==> config.mk <==
export PLATFORM = asap7
export DESIGN_NAME = fizzbuzz_gen
export DESIGN_NICKNAME = d
export VERILOG_FILES = /design/src/rtl/fizzbuzz_gen.sv
export SDC_FILE = /design/constraint.sdc
export NUM_CORES = 1
export LEC_CHECK = 0
export BUFFER_PORTS_ARGS = -buffer_cell BUFx2_ASAP7_75t_R
export CAP_MARGIN = 20
export CORE_MARGIN = 2.5
export CORE_UTILIZATION = 55
export CORNER = BC
export DETAILED_ROUTE_END_ITERATION = 16
export GPL_ROUTABILITY_DRIVEN = 0
export GPL_TIMING_DRIVEN = 0
export PLACE_DENSITY = 0.76
export SYNTH_ARGS = -nofsm -noshare
export SYNTH_HDL_FRONTEND = slang
export SYNTH_SLANG_ARGS = --single-unit
==> constraint.sdc <==
# times in ps, capacitances in fF
create_clock -name clk -period 270 [get_ports clk]
set_input_delay 27 -clock clk [delete_from_list [all_inputs] [get_ports clk]]
set_output_delay 27 -clock clk [all_outputs]
set_load 0.5 [all_outputs]
==> src/rtl/fizzbuzz_gen.sv <==
// FizzBuzz byte source for a UART transmitter: emits lines for 1..MAX_N, each ending in CR LF,
// one byte per strobe, paced by the transmitter's busy flag.
//
// state     | meaning
// ----------+-----------------------------------------------------------
// IDLE      | waiting for i_start; counters parked at n=1
// SEND      | present current byte, one-cycle o_tx_valid
// WAIT_ACK  | wait for the TX stage to raise its busy flag
// WAIT_DONE | wait for the TX stage to finish, then next char or line
// NEXT      | line complete: finish the run or advance n
module fizzbuzz_gen #(
    parameter int MAX_N = 100
) (
    input  logic       clk,
    input  logic       rst,
    input  logic       i_start,
    input  logic       i_tx_busy,
    output logic [7:0] o_tx_data,
    output logic       o_tx_valid,
    output logic       o_busy,
    output logic       o_done
);
    localparam int DIGITS = (MAX_N >= 1000) ? 4 : (MAX_N >= 100) ? 3 : (MAX_N >= 10) ? 2 : 1;
    localparam int BW = 4 * DIGITS;

    function automatic logic [15:0] to_bcd(input int v);
        logic [15:0] r;
        int          t;
        r = '0;
        t = v;
        for (int i = 0; i < 4; i++) begin
            r[4*i +: 4] = 4'(t % 10);
            t = t / 10;
        end
        return r;
    endfunction

    localparam logic [15:0]   MAX_BCD_FULL = to_bcd(MAX_N);
    localparam logic [BW-1:0] MAX_BCD      = MAX_BCD_FULL[BW-1:0];

    function automatic logic [7:0] word_ch(input logic is_buzz, input logic [1:0] k);
        case (k)
            2'd0:    word_ch = is_buzz ? 8'h42 : 8'h46;
            2'd1:    word_ch = is_buzz ? 8'h75 : 8'h69;
            default: word_ch = 8'h7A;
        endcase
    endfunction

    typedef enum logic [2:0] {IDLE, SEND, WAIT_ACK, WAIT_DONE, NEXT} state_t;

    state_t        state;
    logic [BW-1:0] bcd;
    logic [BW-1:0] bcd_inc;
    logic [1:0]    msd;
    logic [1:0]    msd_inc;
    logic [1:0]    mod3;
    logic [2:0]    mod5;
    logic [3:0]    char_idx;
    logic [3:0]    text_len;
    logic [3:0]    digit;
    logic [7:0]    cur_byte;
    logic          fizz;
    logic          buzz;
    logic          last_char;

    assign fizz      = (mod3 == 2'd0);
    assign buzz      = (mod5 == 3'd0);
    assign last_char = (char_idx == text_len + 4'd1);

    always_comb begin
        if (fizz && buzz)
            text_len = 4'd8;
        else if (fizz || buzz)
            text_len = 4'd4;
        else
            text_len = {2'b00, msd} + 4'd1;
    end

    // Numbers are sent MSD first, so character k maps to digit msd-k.
    always_comb begin
        digit = '0;
        for (int i = 0; i < DIGITS; i++)
            if (4'(i) == ({2'b00, msd} - char_idx))
                digit = bcd[4*i +: 4];
        if (char_idx == text_len)
            cur_byte = 8'h0D;
        else if (char_idx == text_len + 4'd1)
            cur_byte = 8'h0A;
        else if (fizz && !(buzz && char_idx >= 4'd4))
            cur_byte = word_ch(1'b0, char_idx[1:0]);
        else if (buzz)
            cur_byte = word_ch(1'b1, char_idx[1:0]);
        else
            cur_byte = {4'h3, digit};
    end

    always_comb begin
        logic carry;
        carry   = 1'b1;
        bcd_inc = bcd;
        for (int i = 0; i < DIGITS; i++) begin
            if (carry) begin
                if (bcd[4*i +: 4] == 4'd9) begin
                    bcd_inc[4*i +: 4] = 4'd0;
                end else begin
                    bcd_inc[4*i +: 4] = bcd[4*i +: 4] + 4'd1;
                    carry = 1'b0;
                end
            end
        end
        msd_inc = msd;
        for (int i = 0; i < DIGITS; i++)
            if (bcd_inc[4*i +: 4] != 4'd0)
                msd_inc = 2'(i);
    end

    always_ff @(posedge clk or posedge rst) begin
        if (rst) begin
            state      <= IDLE;
            bcd        <= BW'(1);
            msd        <= '0;
            mod3       <= 2'd1;
            mod5       <= 3'd1;
            char_idx   <= '0;
            o_tx_data  <= '0;
            o_tx_valid <= 1'b0;
            o_busy     <= 1'b0;
            o_done     <= 1'b0;
        end else begin
            o_tx_valid <= 1'b0;
            o_done     <= 1'b0;
            case (state)
                IDLE: begin
                    if (i_start) begin
                        o_busy   <= 1'b1;
                        char_idx <= '0;
                        state    <= SEND;
                    end
                end
                SEND: begin
                    o_tx_data  <= cur_byte;
                    o_tx_valid <= 1'b1;
                    state      <= WAIT_ACK;
                end
                WAIT_ACK: begin
                    if (i_tx_busy)
                        state <= WAIT_DONE;
                end
                WAIT_DONE: begin
                    if (!i_tx_busy) begin
                        if (last_char) begin
                            state <= NEXT;
                        end else begin
                            char_idx <= char_idx + 4'd1;
                            state    <= SEND;
                        end
                    end
                end
                NEXT: begin
                    char_idx <= '0;
                    if (bcd == MAX_BCD) begin
                        o_done <= 1'b1;
                        o_busy <= 1'b0;
                        bcd    <= BW'(1);
                        msd    <= '0;
                        mod3   <= 2'd1;
                        mod5   <= 3'd1;
                        state  <= IDLE;
                    end else begin
                        bcd   <= bcd_inc;
                        msd   <= msd_inc;
                        mod3  <= (mod3 == 2'd2) ? 2'd0 : mod3 + 2'd1;
                        mod5  <= (mod5 == 3'd4) ? 3'd0 : mod5 + 3'd1;
                        state <= SEND;
                    end
                end
                default: state <= IDLE;
            endcase
        end
    end
endmodule

Word level (Yosys, flattened, before mapping):

Cells that the tools add are included.

* register bits after elaboration: 37
* memory bits (read-only): 0
* memories kept: 0
* bits in latches: 0
* output and inout bits: 11
* bits in writable memories: 0

* shifts and indexed selects: 0
* equality and inequality tests: 20
* multiplexer cells: 44
* reduce and logical (&&, ||, !) cells: 20
* multiply operators: 0
* $add $sub $neg: 9
* bitwise logic cells: 0
* $lt $le $gt $ge: 1
* divide/modulo/power cells: 0

Operators with widths (count)
* $mux W4: 12
* $mux W8: 4
* $pmux W6 S2: 2
* $mux W3: 7
* $add A4 B1 Y4 const B: 5
* $reduce_bool A4 Y1: 4
* $pmux W3 S5: 1
* $eq A12 B9 Y1 const B: 1
* $eq A4 B4 Y1 const B: 3
* $mux W12: 1
* $mux W2: 6
* $pmux W4 S3: 1
* $ne A2 B2 Y1 const B: 5
* $mux W1: 9
* $eq A4 B4 Y1: 2
* $eq A3 B2 Y1 const B: 2
* $eq A3 B3 Y1 const B: 2
* $logic_not A3 Y1: 2
* $reduce_and A3 Y1: 2
* $eq A1 B4 Y1 const A: 1
* $eq A2 B4 Y1 const A: 1
* $ge A4 B3 Y1 const B: 1
* $logic_not A2 Y1: 2
* $logic_not A4 Y1: 1
* 15 further kinds: 17

Depth between registers and ports, before layout:

Gate-level depths: netlist (run 1).

* depth in word-level cells: 9
* mapped depth: 11
* depth with buffers taken out: 10

Worst setup path after synthesis (run 1):

OpenSTA, ideal clock, no wires.

* kind: flip-flop to flip-flop
* from: register char_idx[0]
* to: register o_tx_data[0]
* buffers on the path: 1
* cell stages (with the launch flop): 12
* setup time: 15.4 ps
* slack: 3.0 ps
* data required time: 254.6 ps
* arrival: 251.6 ps
* cells stage by stage: DFFASRHQNx1 -> BUFx2 -> INVx1 -> AND2x2 -> FAx1 -> OR3x1 -> AO21x1 -> AO21x1 -> OA21x2 -> OA21x2 -> OR3x1 -> AOI22x1

* cells in the longest elaborated chain, start to end: 9

Ends and longest elaborated chain
* from (decl): line 58 `logic [3:0] char_idx;`
* from (signal assigned): line 154 `char_idx <= char_idx + 4'd1;`
* $sub A2 B4 Y4: line 83 `if (4'(i) == ({2'b00, msd} - char_idx))`
* $logic_not A4 Y1: line 83
* $mux W4 (3 in a row): line 83
* $mux W8: line 91 `else if (buzz)`
* $mux W8: line 89 `else if (fizz && !(buzz && char_idx >= 4'd4))`
* $mux W8: line 87 `else if (char_idx == text_len + 4'd1)`
* $mux W8 (*): line 85 `if (char_idx == text_len)`
* to (signal assigned): line 141 `o_tx_data <= cur_byte;`
* to (decl): line 18 `output logic [7:0] o_tx_data,`

Mark *: on every way between the ends. The rest lies on a longest branch, timed or not.
A chain may end at the register's enable or synchronous reset.

Final worst setup path (run 1):

Ends and elaborated chain as after synthesis.

==> impl_results.md, run 1 <==
- Reported leakage power: 23.76 nW
- Cell Area, Synth: 36.80 um2
- Flops & latches, synth: 36
- Final Cell Area: 42.30 um2
- Critical path class: reg -> reg
- Endpoints failing setup: 0
- Final Hold Slack: 5.004 ps
- Warnings from Yosys: 1
- DRC Markers: 0
- RSZ-0062 raised after global routing: true
- Initial Utilization: 58.02%
- WL/cell: 1.662 um
- Clock Tree Buf Depth: 2
- Gate count after technology mapping: 278
- Seq/Total Area, Yosys: 37.08%
- VDD IR max: 4.522 mV
- Chip height: 13.18 um
- Critical Path AT: 288 ps
- DRT antenna net count: 0
- Synthesized area per cell: 0.1324 um2
- Top Ports: 15
- DR pass1 iterations: 4
- Final WL: 658 um
- Share of cells above drive strength 1: 31.95%
- Tmin final: 263.6 ps
- Max-slew violation count: 0
- Clk sink count: 36
- Largest net degree at the start of global routing: 37
- Fin nets: 342
- Yosys cell types: 39
- Buffers added on ports: 13
- Worst Path Required: 294 ps
- Power Density: 19990 nW/um2
- Area Growth Syn to Fin: 14.94%
- Clock root cell: BUFx2
- Via count: 2604
- Worst path slowest cell: DFFASRHQNx1
- Fin Setup TNS: 0 ps
- Worst-Skew Late Latency: 39 ps
- Gr usage total: 4.562%
- CORE AREA: 63.42 um2
- Final Hold Violating Endpoints: 0
- Worst Max-Slew Pin Slew: 116.7 ps
- Slew HR: 63.53%
- Clock slew at reported path FFs: 25 ps
- Initial DRC count: 75
- FMAX: 3794 MHz
- Placement Cell Area: 40.97 um2
- First-pass GRT wire length: 1.086 mm
- Htree depth: 2
- Count of max-cap constraint violations: 0
- CTS buffer count: 5
- Vias per cell: 6.576
- Site Rows: 29
- CTS Hold Bufs: 0
- CP Launch Type: flop
- CP max FO: 10
- Register area: 13.65 um2
- Setup Skew: 4.112 ps
- HP Class: in -> reg
- Die X: 13.18 um
- CTS tree: done
- Crit-path max cell delay: 50 ps
- Setup crit end kind: flop
- Diodes inserted: 0
- Fill cells: 371
- Global route overflow: 0
- Status: finished, final reports clean
- Setup ws final: 6.416 ps
- Place WS: -12.63 ps
- Post-DP HPWL: 490.1 um
- Total Die Area: 173.7 um2
- Worst path cell trace: BUFx6f -> INVx2 -> AND2x2 -> FAx1 -> OR3x1 -> AO21x2 -> AO21x1 -> OA21x2 -> OA21x2 -> OR3x1 -> AOI22x1
- Vias in the first global route: 2372
- Area of the multi-input gates: 19.86 um2
- Final Cycle Share: 97.62%
## per-layer routing
| metal | vias up | routed length, um | GRT usage, % |
|---|---|---|---|
| M3 | 112 | 336 | 9.086 |
| M2 | 1450 | 265 | 10.66 |
| M1 | 1025 | - | - |
| M4 | 17 | 42 | 1.143 |
| M5 | 0 | 14 | 1.118 |
| M6 | 0 | 0 | 0 |
| M7 | - | 0 | 0 |
## path summary, 6_finish.rpt
| kind | cells after the start | endpoint | slack [ps] | startpoint |
|---|---|---|---|---|
| hold / removal | 3 | state[2] | 5 | i_tx_busy |
| setup / recovery | 11 | o_tx_data[0] | 6 | char_idx[0] |
| setup reg to reg | 11 | o_tx_data[0] | 6 | char_idx[0] |
| min in group asynchronous | 2 | o_done | 11 | rst |
| max in group asynchronous | 3 | bcd[0] | 195 | rst |
| hold reg to reg | 1 | o_tx_data[5] | 39 | o_tx_data[5] |
## cell usage in the layout, fill, tap and decap left out, types with 4 or more instances in the layout
cell,n
XNOR2x2,10
AO32x1,5
OR3x1,15
AO21x1,25
OAI22x1,6
OA21x2,15
INVx1,39
OR2x2,4
OAI21x1,8
NOR2x1,12
AOI21x1,5
TIEHIx1,36
DFFASRHQNx1,36
BUFx3,10
OA211x2,5
AND2x2,19
BUFx2,25
BUFx6f,4
NAND2x1,14
AND3x1,8
## cells by family (layout without fill, tap and decap cells)
| group | after synthesis | after routing | synth area share (%) |
|---|---|---|---|
| simple gates | 86 | 86 | 21.79 |
| compound gates | 84 | 84 | 25.91 |
| other cells | 2 | 37 | 0.2377 |
| flops | 36 | 36 | 37.08 |
| xor+xnor | 13 | 13 | 5.666 |
| fa+ha+maj | 1 | 1 | 0.5547 |
| buf+inv | 56 | 81 | 8.756 |
## cell type report
class,instances,area share (%)
repair buffers,17,3.482
tie cells,37,3.826
well taps,58,3.999
multi-input cells,184,46.95
plain buffers,16,3.688
inverters,40,4.171
clock buffers,8,1.620
flip-flops and latches,36,32.26
## metrics by stage
step	cells	power [mW]	util, %
after floorplan	313	0.6535	-
after global placement	384	0.7125	64.60
after CTS	394	0.8451	66.09
after detailed placement	384	0.7176	64.60
after global routing	396	0.8817	66.69
final	396	0.8456	66.69
## cells in the mapped netlist (all sizes together)
| cell type | n | share of area (%) |
|---|---|---|
| OA211 | 5 | 1.6 |
| OR3 | 17 | 4.3 |
| OR2 | 4 | 0.95 |
| AOI221 | 1 | 0.55 |
| TIEHI | 1 | 0.12 |
| AND4 | 4 | 1.1 |
| XOR2 | 3 | 1.3 |
| AND3 | 8 | 1.9 |
| AO32 | 6 | 1.9 |
| OAI21 | 8 | 2.5 |
| AND2 | 19 | 4.5 |
| AOI211 | 1 | 0.48 |
| NAND2 | 14 | 3.3 |
| AO22 | 2 | 0.71 |
| OAI22 | 6 | 2.4 |
| AO221 | 3 | 1.2 |
| TIELO | 1 | 0.12 |
| BUF | 16 | 4.0 |
| NAND3 | 2 | 0.87 |
| NOR2 | 12 | 2.9 |
| OR5 | 1 | 0.32 |
| FA | 1 | 0.55 |
| NOR3 | 1 | 0.44 |
| DFFASRHQN | 36 | 37 |
| OA21 | 15 | 4.2 |
| AOI22 | 3 | 1.2 |
| INV | 40 | 4.8 |
| AOI21 | 5 | 1.6 |
| OA22 | 2 | 0.79 |
| AO31 | 1 | 0.63 |
| XNOR2 | 10 | 4.4 |
| AO21 | 26 | 6.2 |
| OR4 | 4 | 1.2 |
## report_power, final
group | total (mW) | internal (mW) | switching, mW
combinational | 0.489 | 0.245 | 0.244
clock | 0.117 | 0.0510 | 0.0663
sequential | 0.240 | 0.203 | 0.0365
## worst max-delay path: cells and delay by family, from the launching register on
kind / cells / cell delay (ps)
buffers and inverters: 2 / 30
AOI/OAI and AO/OA: 5 / 82
adders and majority gates: 1 / 18
DFF: 1 / 50
and+or+nand+nor: 3 / 66
## registers in the layout, summed over array words and instances, names as in the netlist
signal and cells:
mod3 2, o_tx_valid 1, char_idx 4, mod5 3, o_done 1, o_tx_data 7, msd 2, state 3
o_busy 1, bcd 12
## timing repair
item	4_1_cts	5_1_grt
setup buffers	2	1
setup endpoints to repair	4	5
gates resized for setup	3	2
gates cloned	0	0
(Power assumes the default switching activity.)
==> run 2, diff against run 1 <==
--- a/config.mk
+++ b/config.mk
@@ -7,13 +7,13 @@
 export LEC_CHECK = 0
 export BUFFER_PORTS_ARGS = -buffer_cell BUFx2_ASAP7_75t_R
 export CAP_MARGIN = 20
-export CORE_MARGIN = 2.5
+export CORE_MARGIN = 1
 export CORE_UTILIZATION = 55
 export CORNER = BC
 export DETAILED_ROUTE_END_ITERATION = 16
 export GPL_ROUTABILITY_DRIVEN = 0
 export GPL_TIMING_DRIVEN = 0
-export PLACE_DENSITY = 0.76
+export PLACE_DENSITY = 0.78
 export SYNTH_ARGS = -nofsm -noshare
 export SYNTH_HDL_FRONTEND = slang
 export SYNTH_SLANG_ARGS = --single-unit
==> run 2 against run 1 <==
  * Register-to-register slack got worse by 3 ps
  * Maximum frequency is 1.1% lower
  * Non-clock buffer count up 3
  * Sequential share of layout area is 0.18 points lower
  * Worst hold slack got worse by 0.57 ps
  * Critical path type unchanged
  * Highest routed layer unchanged
==> impl_results.md, run 2 (synthesis results as in run 1) <==
- CTS tree: done
- Non-Filler Instances: 399
- Tmin final: 266.5 ps
- CTS buffer count: 5
- Final Cycle Share: 98.72%
- Max reg flops: 12
- Top Ports: 15
- Clk pwr share: 13.7%
- Via count: 2638
- Largest net degree at the start of global routing: 37
- Clock root cell: BUFx2
- Gr usage total: 7.916%
- Area of the multi-input gates: 19.86 um2
- Top reg by flops: bcd
- Int Pwr: 501.9 uW
- Final Power: 848.3 uW
- Chip height: 10.18 um
- CTS Hold Bufs: 0
- Sw frac: 40.83%
- Worst Max-Slew Pin Slew: 131.0 ps
- Vias in the first global route: 2404
- RSZ-0062 raised after global routing: false
- Site Rows: 29
- Vias per cell: 6.612
- Register area: 13.65 um2
- Share of cells above drive strength 1: 32.55%
- Power Density: 19950 nW/um2
- Switching power: 346.4 uW
- M4 Wirelength: 57 um
- Htree depth: 2
- Clk sink count: 36
- FMAX: 3752 MHz
- Total Die Area: 103.6 um2
- Worst-Skew Late Latency: 38 ps
- R2R setup slack: 3 ps
- Setup crit end kind: flop
- Clock slew at reported path FFs: 25 ps
- Slew HR: 59.06%
- Fin nets: 345
- Setup ws final: 3.467 ps
- Post-DP HPWL: 467.7 um
- Initial DRC count: 66
- Critical Path AT: 291 ps
- Area Growth Syn to Fin: 15.57%
- Fill cells: 356
- Global route overflow: 0
- Final Hold Violating Endpoints: 0
- Placement Cell Area: 40.97 um2
- Max-slew violation count: 0
- Reported leakage power: 24.11 nW
- Placed cells: 384
- Commonest non-fill, non-tap cell in the layout: INVx1
- Count of max-cap constraint violations: 0
- DR pass1 iterations: 4
- Critical path class: reg -> reg
- Final Cell Area: 42.53 um2
- Initial Utilization: 58.02%
- Diodes inserted: 0
- WL/cell: 1.576 um
- Worst Path Required: 295 ps
- Status: finished, final reports clean
- CP Launch Type: flop
- DRC Markers: 0
- Buffers added on ports: 13
- Gate power share: 58.1%
- Biggest regs: bcd x12, o_tx_data x7, char_idx x4
- Final WL: 629 um
- M3 wire len: 332 um
- Power share of the sequential group: 28.2%
- Endpoints failing setup: 0
- First-pass GRT wire length: 1.055 mm
- Die X: 10.18 um
- HP Class: in -> reg
- CP max FO: 10
- Wl on M2: 228 um
- Commonest non-fill, non-tap cells in the layout: 39 x INVx1, 36 x DFFASRHQNx1, 36 x TIEHIx1, 25 x BUFx2, 25 x AO21x1
- Setup Skew: 3.952 ps
- Clock Tree Buf Depth: 2
- CORE AREA: 63.42 um2
- DRT antenna net count: 0
- Place WS: -14.70 ps
- VDD IR max: 3.924 mV
==> run 2: cell types whose count changed in the layout (fill, tap and decap cells not counted), sizes merged <==
cell / before / now
BUF: 41 / 44
==> run 2: routing by layer <==
layer	GRT usage (%)	share of wire, %	up-vias
M2	17.66	36	1464
M1	-	-	1031
M3	16.90	53	130
M4	1.974	9.1	13
M5	1.847	1.6	0
M7	0	0	-
M6	0	0	0
==> run 2: cell type report <==
| cell class | instances | share of cell area [%] |
|---|---|---|
| multi-input cells | 184 | 46.69 |
| flip-flops and latches | 36 | 32.09 |
| tie cells | 37 | 3.805 |
| plain buffers | 16 | 3.668 |
| repair buffers | 20 | 4.011 |
| clock buffers | 8 | 1.611 |
| inverters | 40 | 4.148 |
| well taps | 58 | 3.977 |
==> run 2: final timing paths <==
kind	from	end	depth (start not counted)
worst max-delay path	char_idx[0]	o_tx_data[0]	11
worst min-delay path	i_tx_busy	state[2]	3
worst max register to register	char_idx[0]	o_tx_data[0]	11
worst min register to register	o_tx_data[5]	o_tx_data[5]	1
max in group asynchronous	rst	bcd[0]	3
min in group asynchronous	rst	mod5[2]	2
==> run 2: metrics by stage <==
| stage | hold slack, ps | TNS (ps) | utilization [%] |
|---|---|---|---|
| 2_1_floorplan | 30.42 | 0 | - |
| 3_3_place_gp | 38.48 | -27.06 | 64.60 |
| 3_5_place_dp | 38.61 | -41.01 | 64.60 |
| 4_1_cts | 4.350 | 0 | 66.02 |
| 5_1_grt | 4.277 | 0 | 67.06 |
| 6_report | 4.432 | 0 | 67.06 |
==> run 2: what timing repair did <==
item | in CTS | in global routing
endpoints found under the setup margin | 4 | 4
gates resized for setup | 3 | 2
setup buffers | 2 | 4
pin swaps | 0 | 0
==> run 2: power groups by stage <==
| stage | registers (mW) | clock network [mW] | logic, mW |
|---|---|---|---|
| after floorplan | 0.242 | 0 | 0.412 |
| after global placement | 0.246 | 0 | 0.464 |
| after detailed placement | 0.247 | 0 | 0.470 |
| after CTS | 0.239 | 0.118 | 0.484 |
| after global routing | 0.242 | 0.123 | 0.516 |
| final | 0.239 | 0.116 | 0.493 |
==> run 2: worst max-delay path: stages (launching register included) <==
cell and delay [ps]:
DFFASRHQNx1 49, BUFx6f 20, INVx2 11, AND2x2 17, FAx1 19, OR3x1 27, AO21x2 26, AO21x1 18
OA21x2 12, OA21x2 16, OR3x1 22, AOI22x1 10
